==> src/rtl/booth_r4_seq_mult_pkg.sv <==
// Shared definitions for the radix-4 Booth sequential multiplier: FSM states,
// Booth digit codes and the digit-count / accumulator-width derivations.
package booth_r4_seq_mult_pkg;

    typedef enum logic [1:0] {
        S_IDLE = 2'b00,
        S_BUSY = 2'b01,
        S_DONE = 2'b10
    } state_t;

    typedef enum logic [2:0] {
        BD_ZERO = 3'd0,
        BD_P1   = 3'd1,
        BD_P2   = 3'd2,
        BD_M1   = 3'd3,
        BD_M2   = 3'd4
    } booth_digit_t;

    // One extra digit so the zero-extended unsigned operand still ends on a zero digit.
    function automatic int booth_ndig(input int n);
        return n / 32'sd2 + 32'sd1;
    endfunction

    function automatic int booth_acc_w(input int n);
        return 32'sd2 * n + 32'sd2;
    endfunction

    function automatic booth_digit_t booth_decode(input logic [2:0] d);
        booth_digit_t code;
        case (d)
            3'b000, 3'b111: code = BD_ZERO;
            3'b001, 3'b010: code = BD_P1;
            3'b011:         code = BD_P2;
            3'b100:         code = BD_M2;
            3'b101, 3'b110: code = BD_M1;
            default:        code = BD_ZERO;
        endcase
        return code;
    endfunction

endpackage

==> src/rtl/booth_r4_seq_mult_digit.sv <==
// Combinational radix-4 Booth partial-product generator: maps one 3-bit
// digit window and the extended multiplicand to 0, +/-ys or +/-2ys.
module booth_r4_digit
    import booth_r4_seq_mult_pkg::*;
#(
    parameter int ACC_W = 34
)
(
    input  logic [2:0]       digit,
    input  logic [ACC_W-1:0] ys,
    output logic [ACC_W-1:0] pp
);

    booth_digit_t     code_s;
    logic [ACC_W-1:0] ys2_s;

    // Select the partial product; negation is two's complement modulo 2^ACC_W.
    always_comb begin
        code_s = booth_decode(digit);
        ys2_s  = ys << 1;
        pp     = {ACC_W{1'b0}};
        case (code_s)
            BD_ZERO: pp = {ACC_W{1'b0}};
            BD_P1:   pp = ys;
            BD_P2:   pp = ys2_s;
            BD_M1:   pp = ~ys + ACC_W'(1'b1);
            BD_M2:   pp = ~ys2_s + ACC_W'(1'b1);
            default: pp = {ACC_W{1'b0}};
        endcase
    end

endmodule

==> src/rtl/booth_r4_seq_mult.sv <==
// Multi-cycle radix-4 Booth multiplier, one digit per clock, signed/unsigned per operation.
// Optional `BOOTH_EARLY_TERM_EN: finish as soon as the remaining multiplier digits are all zero.
module booth_r4_seq_mult
    import booth_r4_seq_mult_pkg::*;
#(
    parameter int N = 16
)
(
    input  logic           clk,
    input  logic           rst_n,
    input  logic           in_valid,
    output logic           in_ready,
    input  logic           is_signed,
    input  logic [N-1:0]   x,
    input  logic [N-1:0]   y,
    output logic           out_valid,
    input  logic           out_ready,
    output logic [2*N-1:0] result
);

    localparam int NDIG  = booth_ndig(N);
    localparam int ACC_W = booth_acc_w(N);
    localparam int XW    = 2 * NDIG;
    localparam int XS_W  = XW + 1;
    localparam int DIG_W = (NDIG > 1) ? $clog2(NDIG) : 1;

    state_t           state_r;
    logic [XS_W-1:0]  xs_r;
    logic [ACC_W-1:0] ys_r;
    logic [ACC_W-1:0] acc_r;
    logic [DIG_W-1:0] dig_r;
    logic             in_ready_r;
    logic             out_valid_r;
    logic [2*N-1:0]   result_r;

    logic [XW-1:0]    x_ext_s;
    logic [ACC_W-1:0] y_ext_s;
    logic [ACC_W-1:0] pp_s;
    logic [ACC_W-1:0] pp_shift_s;
    logic [ACC_W-1:0] acc_next_s;
    logic [XS_W-1:0]  xs_next_s;
    logic             last_s;
    logic             stop_s;

    booth_r4_digit #(
        .ACC_W (ACC_W)
    ) u_digit (
        .digit (xs_r[2:0]),
        .ys    (ys_r),
        .pp    (pp_s)
    );

    // Operand extension, accumulator update and termination decision.
    always_comb begin
        x_ext_s    = {{(XW - N){is_signed & x[N-1]}}, x};
        y_ext_s    = {{(ACC_W - N){is_signed & y[N-1]}}, y};
        pp_shift_s = pp_s << {dig_r, 1'b0};
        acc_next_s = acc_r + pp_shift_s;
        xs_next_s  = {{2{xs_r[XS_W-1]}}, xs_r[XS_W-1:2]};
        last_s     = (dig_r == DIG_W'(NDIG - 1));
`ifdef BOOTH_EARLY_TERM_EN
        // Uniform remaining bits (overlap bit included) decode only to zero digits.
        stop_s     = last_s || (xs_next_s == {XS_W{1'b0}}) || (xs_next_s == {XS_W{1'b1}});
`else
        stop_s     = last_s;
`endif
    end

    // Control FSM and datapath registers.
    always_ff @(posedge clk or negedge rst_n) begin
        if (!rst_n) begin
            state_r     <= S_IDLE;
            xs_r        <= {XS_W{1'b0}};
            ys_r        <= {ACC_W{1'b0}};
            acc_r       <= {ACC_W{1'b0}};
            dig_r       <= {DIG_W{1'b0}};
            in_ready_r  <= 1'b1;
            out_valid_r <= 1'b0;
            result_r    <= {(2 * N){1'b0}};
        end else begin
            case (state_r)
                S_IDLE: begin
                    if (in_valid && in_ready_r) begin
                        xs_r       <= {x_ext_s, 1'b0};
                        ys_r       <= y_ext_s;
                        acc_r      <= {ACC_W{1'b0}};
                        dig_r      <= {DIG_W{1'b0}};
                        in_ready_r <= 1'b0;
                        state_r    <= S_BUSY;
                    end
                end
                S_BUSY: begin
                    acc_r <= acc_next_s;
                    xs_r  <= xs_next_s;
                    dig_r <= dig_r + DIG_W'(1'b1);
                    if (stop_s) begin
                        out_valid_r <= 1'b1;
                        result_r    <= acc_next_s[2*N-1:0];
                        state_r     <= S_DONE;
                    end
                end
                S_DONE: begin
                    if (out_ready) begin
                        out_valid_r <= 1'b0;
                        in_ready_r  <= 1'b1;
                        state_r     <= S_IDLE;
                    end
                end
                default: begin
                    out_valid_r <= 1'b0;
                    in_ready_r  <= 1'b1;
                    state_r     <= S_IDLE;
                end
            endcase
        end
    end

    // in_ready must read low for the whole time reset is asserted.
    assign in_ready  = in_ready_r & rst_n;
    assign out_valid = out_valid_r;
    assign result    = result_r;

endmodule
==> config.mk <==
export PLATFORM = ihp-sg13g2
export DESIGN_NAME = booth_r4_seq_mult
export DESIGN_NICKNAME = d
export VERILOG_FILES = /design/src/rtl/booth_r4_seq_mult_pkg.sv /design/src/rtl/booth_r4_seq_mult_digit.sv /design/src/rtl/booth_r4_seq_mult.sv
export SDC_FILE = /design/constraint.sdc
export NUM_CORES = 1
export LEC_CHECK = 0
export BUFFER_PORTS_ARGS = -buffer_cell sg13g2_buf_2
export CAP_MARGIN = 25
export CORE_UTILIZATION = 58
export DETAILED_ROUTE_END_ITERATION = 7
export GPL_ROUTABILITY_DRIVEN = 0
export GPL_TIMING_DRIVEN = 0
export HOLD_SLACK_MARGIN = 0.15
export PLACE_DENSITY = 0.78
export SYNTH_ARGS = -nofsm -noshare
export SYNTH_HDL_FRONTEND = slang
export SYNTH_SLANG_ARGS = --single-unit
==> constraint.sdc <==
create_clock -name clk -period 5.8 [get_ports clk]
set_input_delay 0 -clock clk [delete_from_list [all_inputs] [get_ports clk]]
set_output_delay 0 -clock clk [all_outputs]
set_load 0.05 [all_outputs]
[After elaboration in Yosys (flattened, before gate mapping)]
Memories as Yosys holds them, arrays and structs flattened.
Index checks and enable logic that the tools add are counted.
Widths: inputs -> output; s select.
Cells by class
  shift operators: 1
  bitwise operators: 7
  $add $sub $neg: 4
  equality and inequality tests: 10
  muxes and demuxes: 17
  reduce and logical (&&, ||, !) cells: 10
Operator list (number)
  $pmux 34 s4: 1
  $add 34x1->34 const B: 2
  $not 34->34: 2
  $pmux 34 s2: 1
  $pmux 19 s2: 1
  $add 34x34->34: 1
  $mux 34: 1
  $shl 34x5->34: 1
  $mux 19: 1
  $reduce_and 3->1: 4
  $pmux 4 s2: 1
  $eq 3x2->1 const B: 2
  $mux 2: 3
  $ne 2x2->1 const B: 3
  $pmux 1 s3: 2
  $pmux 2 s3: 1
  $reduce_and 2->1: 3
  $add 4x1->4 const B: 1
  $eq 4x4->1 const B: 1
  $mux 1: 4
  $mux 4: 1
  $and 1x1->1: 3
  $eq 3x1->1 const B: 1
  $eq 3x3->1 const B: 1
  6 further kinds: 7
Word-level totals
  output and inout port bits: 34
  input port bits: 37
  ROM bits: 24
  register bits after elaboration: 110
  memories: 1
Memory list
  (name not given): depth 8, bits a word 3, read ports 1, clocked after memory_dff 0, wr ports 0, RTL line booth_r4_seq_mult_pkg.sv:30  | case (d)

[Depth between registers and ports, before layout]
Gate-level depths: netlist of the first run.
  depth after elaboration: 6
  depth in mapped cells: 27
  gate-level depth less buffers: 21

[Modules after synthesis]
A second synthesis of the first run with hierarchy kept.
Unflattened totals
  cells, all modules: 1429
  area total of the unflattened synthesis: 19299.5 um^2
Modules (own cells, without submodules)
  booth_r4_seq_mult: area each 14553.9 um^2, times used 1, cells an instance 967
  booth_r4_digit: area each 4745.6 um^2, times used 1, cells an instance 462

[Least setup slack after synthesis of the first run]
Ideal clock, no wire load.
  kind: register to register
  start point: reg ys_r[1]
  end point: reg result_r[26], in the netlist result[26]
  path slack: 2.431 ns
  library setup time: 0.125 ns
  data arrival time: 3.244 ns
  data required time: 5.675 ns
  stages on the path, launching flop included: 26
  path through: dfrbpq_1 -> buf_16 -> or4_2 -> buf_4 -> nor3_1 -> mux2_1 -> nor4_1 -> or2_1 -> or3_1 -> a22oi_1 -> buf_1 -> nor4_1 -> a22oi_1 -> and3_1 -> buf_4 -> o21ai_1 -> and3_1 -> a21oi_2 -> nor4_1 -> o21ai_1 -> nand3_1 -> a21oi_2 -> o21ai_1 -> mux2_1 -> nor4_2 -> o21ai_1
Between the ends
  word-level cells in the longest chain between the ends: 5
Ends and longest elaborated chain
  start, declared: RTL line booth_r4_seq_mult.sv:29  | logic [ACC_W-1:0] ys_r;
  start signal, assigned: RTL line booth_r4_seq_mult.sv:74  | ys_r <= {ACC_W{1'b0}};
  start signal, assigned: RTL line booth_r4_seq_mult.sv:85  | ys_r <= y_ext_s;
  $not 34->34, on equally long branches: RTL line booth_r4_seq_mult_digit.sv:27, booth_r4_seq_mult_digit.sv:26
  $add 34x1->34, on equally long branches: RTL line booth_r4_seq_mult_digit.sv:27, booth_r4_seq_mult_digit.sv:26
  $pmux 34 s4 *: RTL line booth_r4_seq_mult_digit.sv:22  | case (code_s)
  $shl 34x5->34 *: RTL line booth_r4_seq_mult.sv:57  | pp_shift_s = pp_s << {dig_r, 1'b0};
  $add 34x34->34 *: RTL line booth_r4_seq_mult.sv:58  | acc_next_s = acc_r + pp_shift_s;
  end signal, assigned: RTL line booth_r4_seq_mult.sv:79  | result_r <= {(2 * N){1'b0}};
  end signal, assigned: RTL line booth_r4_seq_mult.sv:98  | result_r <= acc_next_s[2*N-1:0];
  end, declared: RTL line booth_r4_seq_mult.sv:34  | logic [2*N-1:0] result_r;
Mark *: on every way between the ends. The rest lies on a longest branch, timed or not.
A chain may end at the register's enable or synchronous reset.

[Worst setup path after layout of the first run]
Same ends and word-level chain as after synthesis.

==> flow_summary.toml, run 1 <==
[yosys]
ys_seq_elements = 108
yosys.area.top_type_share = 0.313
netlist_area_sq_um = 16900
syn_area_per_cell_sq_um = 13.7
synthTopCellsByArea = "dfrbpq_1 31%, o21ai_1 8.2%, a21oi_1 5.5%, nand2_1 5.5%, buf_8 4.9%"
yosys_warnings = 1
synth_seq_area_share = 0.313
synth_cell_types = 42
ys.flop_type = "dfrbpq_1"
yosysMostFrequentCell = "o21ai_1"
syn_inst = 1234
synth_top_area_cell = "dfrbpq_1"
synth_nets = 1271
synthTopCellsByCount = "152 x o21ai_1, 127 x nand2_1, 108 x dfrbpq_1, 102 x a21oi_1, 100 x nor2_1"

[die]
n_tap_cell = 0
die_w_microns = 206
die-area_sq_um = 42300
ios = 71
rows = 44
core_sq_um = 28300
start_util = 0.596
die_h_microns = 206

[clock_tree]
cts_max_path_buffers = 2
clock_latency_ns = 0.31
cts_num_sinks = 108
cts_max_level = 4
cts_resized = 0
path_clk_slew_ns = 0.03
numCtsBuffers = 17
cts_tree = "done"
ctsRootBufferMaster = "buf_8"

[routing]
first_iter_violations = 748
drt-pass1-iter-count = 5
finalWirelength_mm = 40.6
ant_nets = 0
vias_per_cell = 6.77
remaining_drc_errors = 0
vias = 9870
avgRoutedWirePerCell_microns = 27.9

[setup_path]
cp_max_fo = 8
slowest_delay_ns = 0.32
start_kind = "register"
crit_slowest_cell = "a221oi_1"
crit_buf_inv = 5
path_delay_family = "compound AO/OA/AOI/OAI gates"
path_class = "reg -> reg"
required_ns = 5.98
arrival_ns = 4.61
crit_path_end_kind = "register"
critPathMostFrequentCell = "o21ai_1"

[grt]
gr-total-overflow = 0
grtUsageTotal = 0.129
grt_max_degree = 17
grt_pass1_wl_mm = 63.7
first_global_vias = 9542
antenna_found_initial = 0

[timing]
fin_crit_ns = 4.43
fmax_mhz = 226
skew_ns = 0.0155
fin_crit_sh = 0.763
slew_headroom = 0.802
slew_viol_final = 0
rsz0062_at_grt = "no"
tightest_slew_ns = 0.495
setup_viol = 0
hold_viol = 0
drv_fanout = 1
fin_tns_setup_ns = 0

[placement]
placed_cells = 1399
placed_area_sq_um = 18200
place.port_buffers = 70
dp_hpwl_mm = 31.7

[final_layout]
drive_gt1_frac = 0.116
area_delta_synth_final_pct = 16.1
nets = 1493
utilization = 0.692
fin_cells = 1458
design_area_sq_um = 19600
diodes = 0

[status]
status = "complete, but fails checks"
violations = "max-fanout violations"

[flow_run]
drv_cap = 0

[min_path]
hp-class = "in -> reg"
==> per-stage QoR <==
step / hold WS (ns) / worst slack, ns
2_1_floorplan: 0.0970 / 2.43
3_3_place_gp: 0.179 / 1.87
3_5_place_dp: 0.186 / 1.50
4_1_cts: 0.215 / 1.50
5_1_grt: 0.231 / 0.976
6_report: 0.236 / 1.37
==> cell usage in the layout (no fill, tap or decap), types with 3 or more instances in the layout <==
| cell type | Yosys | layout |
|---|---|---|
| or2_1 | 14 | 14 |
| dfrbpq_1 | 108 | 108 |
| mux4_1 | 5 | 5 |
| nand4_1 | 13 | 13 |
| nor4_1 | 17 | 17 |
| a21o_1 | 43 | 43 |
| inv_1 | 56 | 60 |
| dlygate4sd3_1 | 0 | 38 |
| nand2b_1 | 22 | 22 |
| or4_1 | 4 | 4 |
| a22oi_1 | 33 | 33 |
| and3_1 | 12 | 12 |
| a221oi_1 | 32 | 32 |
| nand3_1 | 33 | 33 |
| nor2_1 | 100 | 100 |
| xnor2_1 | 42 | 42 |
| nor3_1 | 38 | 38 |
| a21oi_1 | 102 | 102 |
| or3_1 | 5 | 5 |
| buf_2 | 9 | 79 |
| buf_4 | 9 | 9 |
| nor3_2 | 3 | 3 |
| nor4_2 | 4 | 4 |
| nand2_2 | 4 | 4 |
| mux2_2 | 4 | 4 |
| nor2b_1 | 17 | 17 |
| nand2_1 | 127 | 127 |
| nand3b_1 | 8 | 8 |
| nor2_2 | 5 | 5 |
| xor2_1 | 16 | 16 |
| and2_1 | 44 | 44 |
| a21oi_2 | 3 | 3 |
| buf_8 | 35 | 36 |
| mux2_1 | 35 | 35 |
| and4_1 | 6 | 6 |
| buf_16 | 1 | 17 |
| o21ai_1 | 152 | 152 |
| buf_1 | 68 | 163 |
==> logic make-up (layout without fill, tap and decap cells) <==
logic type / after synthesis / in the layout / synth area share
buffers and inverters: 179 / 403 / 0.112
XOR/XNOR: 58 / 58 / 0.0498
AO/OA/AOI/OAI: 365 / 365 / 0.220
multiplexers: 44 / 44 / 0.0536
AND/OR/NAND/NOR: 480 / 480 / 0.252
flip-flops: 108 / 108 / 0.313
==> cell type report <==
cell class / count / area (sq um)
plain buffers: 122 / 1580
multi-input cells: 947 / 9720
flip-flops and latches: 108 / 5290
fillers: 1392 / 8730
clock buffers: 17 / 749
inverters: 57 / 312
clock inverters: 4 / 21.8
repair buffers: 203 / 1950
==> per-layer routing <==
metal	wire length, microns	vias to the layer above	GRT usage	part of all wire
Metal4	2560	20	0.00294	0.063
Metal1	-	4830	-	-
Metal2	20100	4566	0.323	0.49
Metal3	17900	454	0.201	0.44
Metal5	122	-	0	0.0030
==> worst reg2reg max path, delay by kind of cell (launching register included) <==
kind	cells	stage delay, ns
compound gates	10	1.72
mux	1	0.21
simple gates	10	1.47
buf+inv	5	0.70
flops	1	0.20
==> what timing repair did <==
action / 4_1_cts / 5_1_grt
hold buffers: 38 / 0
setup buffers: 0 / 0
endpoints found under the hold margin: 40 / 0
endpoints found under the setup margin: 0 / 0
==> sequential cells by signal, indices dropped and copies added, names as in the netlist <==
signal      cells
state_r         2
acc_r          32
result         32
dig_r           4
in_ready_r      1
ys_r           17
xs_r           19
out_valid       1
==> final timing paths <==
check	from	to	slack, ns	cells past startpoint
hold / removal	is_signed	ys_r[16]	0.24	4
hold reg to reg	result[31]	result[31]	0.28	2
setup reg to reg	ys_r[1]	result[26]	1.37	26
max in group asynchronous	rst_n	result[8]	4.61	6
min in group asynchronous	rst_n	result[28]	0.46	3
setup / recovery	ys_r[1]	result[26]	1.37	26
Power of run 1 is left out: the tool's default activity adds up to more than one toggle a clock period on the data nets, which glitch-free logic cannot reach.
==> run 2: changes to the inputs <==
- CORE_UTILIZATION: 58 -> 56
- PLACE_DENSITY: 0.78 -> 0.79
- clock period: 5.8 -> 3.92 ns (I/O delays scaled with it)
==> run 2 against run 1 <==
Sequential cell count is the same. The flow still finishes with violations (max-fanout violations). Clock skew rose by 0.0054 ns. Worst hold slack gained 0.016 ns. Sequential share of layout area shrank 1.1 points. Count of clock-buffer cells in the layout did not move. Non-clock buffer count up 75. Maximum frequency grew 14%.
==> flow_summary.toml, run 2 (synthesized netlist as in run 1, its figures left out) <==
[grt]
grt_max_degree = 17
grt_pass1_wl_mm = 65.4
gr-total-overflow = 0
grtUsageTotal = 0.130
first_global_vias = 9845
antenna_found_initial = 0

[routing]
first_iter_violations = 1000
vias = 10400
avgRoutedWirePerCell_microns = 28.1
vias_per_cell = 6.81
drt-pass1-iter-count = 5
ant_nets = 0
finalWirelength_mm = 43.1
remaining_drc_errors = 0

[setup_path]
start_kind = "register"
crit_slowest_cell = "or4_2"
r2r_slack_ns = 0.04
arrival_ns = 4.07
r2r_cells = 32
slowest_delay_ns = 0.24
cp-endpoint = "acc_r[31]"
reg2reg_to = "acc_r[31]"
crit_cells = 32
path_class = "reg -> reg"
path_delay_family = "buffers and inverters"
r2r_start = "ys_r[1]"
crit_buf_inv = 11
cp_max_fo = 8
crit_path_end_kind = "register"
required_ns = 4.11
cp-startpoint = "ys_r[1]"

[timing]
fin_crit_ns = 3.88
setup_viol = 0
drv_fanout = 1
hold_viol = 0
skew_ns = 0.0209
fin_crit_sh = 0.990
fmax_mhz = 258
slew_viol_final = 0
slew_headroom = 0.781
tightest_slew_ns = 0.548
finalWorstSetupSlack_ns = 0.0406

[clock_tree]
clock_latency_ns = 0.32
path_clk_slew_ns = 0.03
cts_tree = "done"
cts_max_path_buffers = 2
cts_max_level = 4
numCtsBuffers = 17
ctsRootBufferMaster = "buf_8"
cts_num_sinks = 108

[final_layout]
seqCellArea_sq_um = 5290
area_delta_synth_final_pct = 21.2
utilization = 0.695
final_cell_mix = "198 x buf_1, 152 x o21ai_1, 121 x nand2_1"
drive_gt1_frac = 0.156
nets = 1568
design_area_sq_um = 20500
diodes = 0
final_common_cell = "buf_1"
multi_input_area_sq_um = 9900
fillers = 1424

[die]
die-area_sq_um = 43600
die_w_microns = 209
n_tap_cell = 0
ios = 71
core_sq_um = 29500
die_h_microns = 209
start_util = 0.573
rows = 45

[placement]
placed_area_sq_um = 18200
place.port_buffers = 70
dp_hpwl_mm = 32.3
place_worst_setup_slack_ns = -0.349

[status]
status = "complete, but fails checks"
violations = "max-fanout violations"

[min_path]
hp-class = "in -> async"

[flow_run]
drv_cap = 0
==> run 2: changes by cell type in the layout (fill, tap and decap cells not counted), sizes merged <==
| cell | delta |
|---|---|
| dlygate4sd3 | -1 |
| buf | +76 |
==> run 2: what timing repair did <==
action,in CTS,in global routing
hold buffers,37,0
pin swaps,23,46
gates resized for setup,23,46
hold endpoints to repair,39,0
setup endpoints to repair,18,20
setup buffers,28,51
==> run 2: tightest hold or removal path, stage by stage <==
cell   delay (ns)
buf_2        0.05
buf_1        0.20
buf_1        0.18
==> run 2: layout make-up <==
type | instances | share of cell area
clock inverters | 4 | 0.00106
repair buffers | 280 | 0.129
plain buffers | 120 | 0.0768
flip-flops and latches | 108 | 0.258
clock buffers | 17 | 0.0366
inverters | 57 | 0.0152
multi-input cells | 947 | 0.483
==> run 2: worst min-delay path by stage <==
stage,slack (ns),from,end,depth (start not counted)
after floorplan,0.1,rst_n,acc_r[0],0
after global placement,0.18,is_signed,ys_r[16],3
after detailed placement,0.18,is_signed,ys_r[16],3
after CTS,0.23,rst_n,xs_r[7],3
after global routing,0.25,rst_n,xs_r[8],3
final,0.25,rst_n,xs_r[7],3
==> run 2: through the flow <==
| step | hold WS, ns | std cells | setup TNS, ns |
|---|---|---|---|
| floorplan | 0.0970 | 1234 | 0 |
| global placement | 0.178 | 1304 | 0 |
| detailed placement | 0.184 | 1398 | -3.26 |
| CTS | 0.230 | 1484 | 0 |
| global route | 0.246 | 1533 | -0.699 |
| finish | 0.253 | 1533 | 0 |
==> run 2: layer usage <==
metal   share of wire  routed length [microns]  vias to the layer above  track usage
Metal1              -                        -                     4980            -
Metal2           0.47                    20400                     4836        0.315
Metal3           0.43                    18600                      607        0.206
Metal4          0.091                     3920                       19      0.00818
Metal5         0.0039                      168                        -            0
Power of run 2 is left out for the same reason.
==> run 3: changes to the inputs <==
- CORE_UTILIZATION: 56 -> 30
- PLACE_DENSITY: 0.79 -> not set
- SETUP_SLACK_MARGIN: not set -> 0.15
==> run 3 against run 2 <==
The run still ends with max-fanout violations unresolved. First-iteration DRC count decreased by 16%. Maximum frequency increased by 1.0%. Die area increased by 70%.
==> flow_summary.toml, run 3 (synthesized netlist as in run 1, its figures left out) <==
[status]
status = "complete, but fails checks"
violations = "max-fanout violations"

[die]
core_sq_um = 55500
die_h_microns = 272
start_util = 0.305
rows = 62
ios = 71
die-area_sq_um = 74200
n_tap_cell = 0
die_w_microns = 272

[timing]
fin_tns_setup_ns = 0
tightest_slew_ns = 0.564
drv_fanout = 1
fmax_mhz = 260
setup_viol = 0
fin_crit_sh = 0.980
slew_viol_final = 0
slew_headroom = 0.775
hold_viol = 0
fin_crit_ns = 3.84
rsz0062_at_grt = "yes"
skew_ns = 0.0158

[setup_path]
cp_max_fo = 8
arrival_ns = 4.04
slowest_delay_ns = 0.20
crit_slowest_cell = "dfrbpq_2"
path_delay_family = "compound AO/OA/AOI/OAI gates"
critPathMostFrequentCell = "buf_2"
path_class = "reg -> reg"
crit_path_end_kind = "register"
crit_buf_inv = 10
required_ns = 4.11
start_kind = "register"

[routing]
vias = 10200
vias_per_cell = 6.58
finalWirelength_mm = 44.7
ant_nets = 0
avgRoutedWirePerCell_microns = 28.9
remaining_drc_errors = 0
first_iter_violations = 838
drt-pass1-iter-count = 5

[final_layout]
nets = 1581
final_cell_mix = "207 x buf_1, 152 x o21ai_1, 122 x nand2_1"
final_common_cell = "buf_1"
drive_gt1_frac = 0.164
area_delta_synth_final_pct = 22.6
diodes = 0
fillers = 3548

[clock_tree]
ctsRootBufferMaster = "buf_8"
numCtsBuffers = 17
cts_tree = "done"
cts_max_level = 4
path_clk_slew_ns = 0.03
cts_max_path_buffers = 2
cts_num_sinks = 108
clock_latency_ns = 0.31

[grt]
first_global_vias = 9971
grt_max_degree = 17
grtUsageTotal = 0.0783
gr-total-overflow = 0
grt_pass1_wl_mm = 67.6
antenna_found_initial = 0

[placement]
dp_hpwl_mm = 34.4
place.port_buffers = 70

[min_path]
hp-class = "in -> reg"

[flow_run]
drv_cap = 0
[run 3: worst min-delay path, cell delays in order]
cell           delay (ns)
dlygate4sd3_1        0.34
buf_2                0.07
mux2_1               0.08
[run 3: layer usage]
layer | vias up | wire [microns] | part of all wire | track usage
Metal1 | 5005 | - | - | -
Metal5 | - | 129 | 0.0029 | 0
Metal4 | 12 | 2490 | 0.056 | 0.00382
Metal2 | 4738 | 20900 | 0.47 | 0.179
Metal3 | 425 | 21100 | 0.47 | 0.134
[run 3: layout make-up]
type	count	area [sq um]	share of cell area
flip-flops and latches	108	5290	0.256
inverters	57	312	0.0151
repair buffers	291	2780	0.134
clock buffers	17	749	0.0362
plain buffers	122	1610	0.0779
clock inverters	4	21.8	0.00105
multi-input cells	947	9940	0.480
[run 3: timing repair]
action                                  4_1_cts  5_1_grt
setup buffers                                48       42
hold buffers                                 36        0
endpoints found under the setup margin       24       20
hold endpoints to repair                     39        0
pin swaps                                    29       68
resized for setup                            35       59
[run 3: through the flow]
step | cell area (sq um) | std cells | setup WS, ns | utilization | hold WS, ns
CTS | 20100 | 1504 | 0.151 | 0.362 | 0.203
global route | 20700 | 1546 | -0.0957 | 0.374 | 0.249
detailed placement | 18200 | 1399 | -0.442 | 0.329 | 0.188
global placement | 17500 | 1304 | -0.0875 | 0.316 | 0.184
floorplan | 16900 | 1234 | 0.551 | - | 0.0970
finish | 20700 | 1546 | 0.0789 | 0.374 | 0.246
[run 3: worst paths after layout]
check / to / slack [ns] / start / depth (start not counted)
max in group asynchronous: result[16] / 3.01 / rst_n / 6
worst min register to register: result[22] / 0.28 / result[22] / 2
worst max-delay path: acc_r[31] / 0.08 / ys_r[1] / 30
worst max register to register: acc_r[31] / 0.08 / ys_r[1] / 30
min in group asynchronous: result[30] / 0.29 / rst_n / 3
worst min-delay path: ys_r[7] / 0.25 / y[7] / 3
Power of run 3 is left out for the same reason.
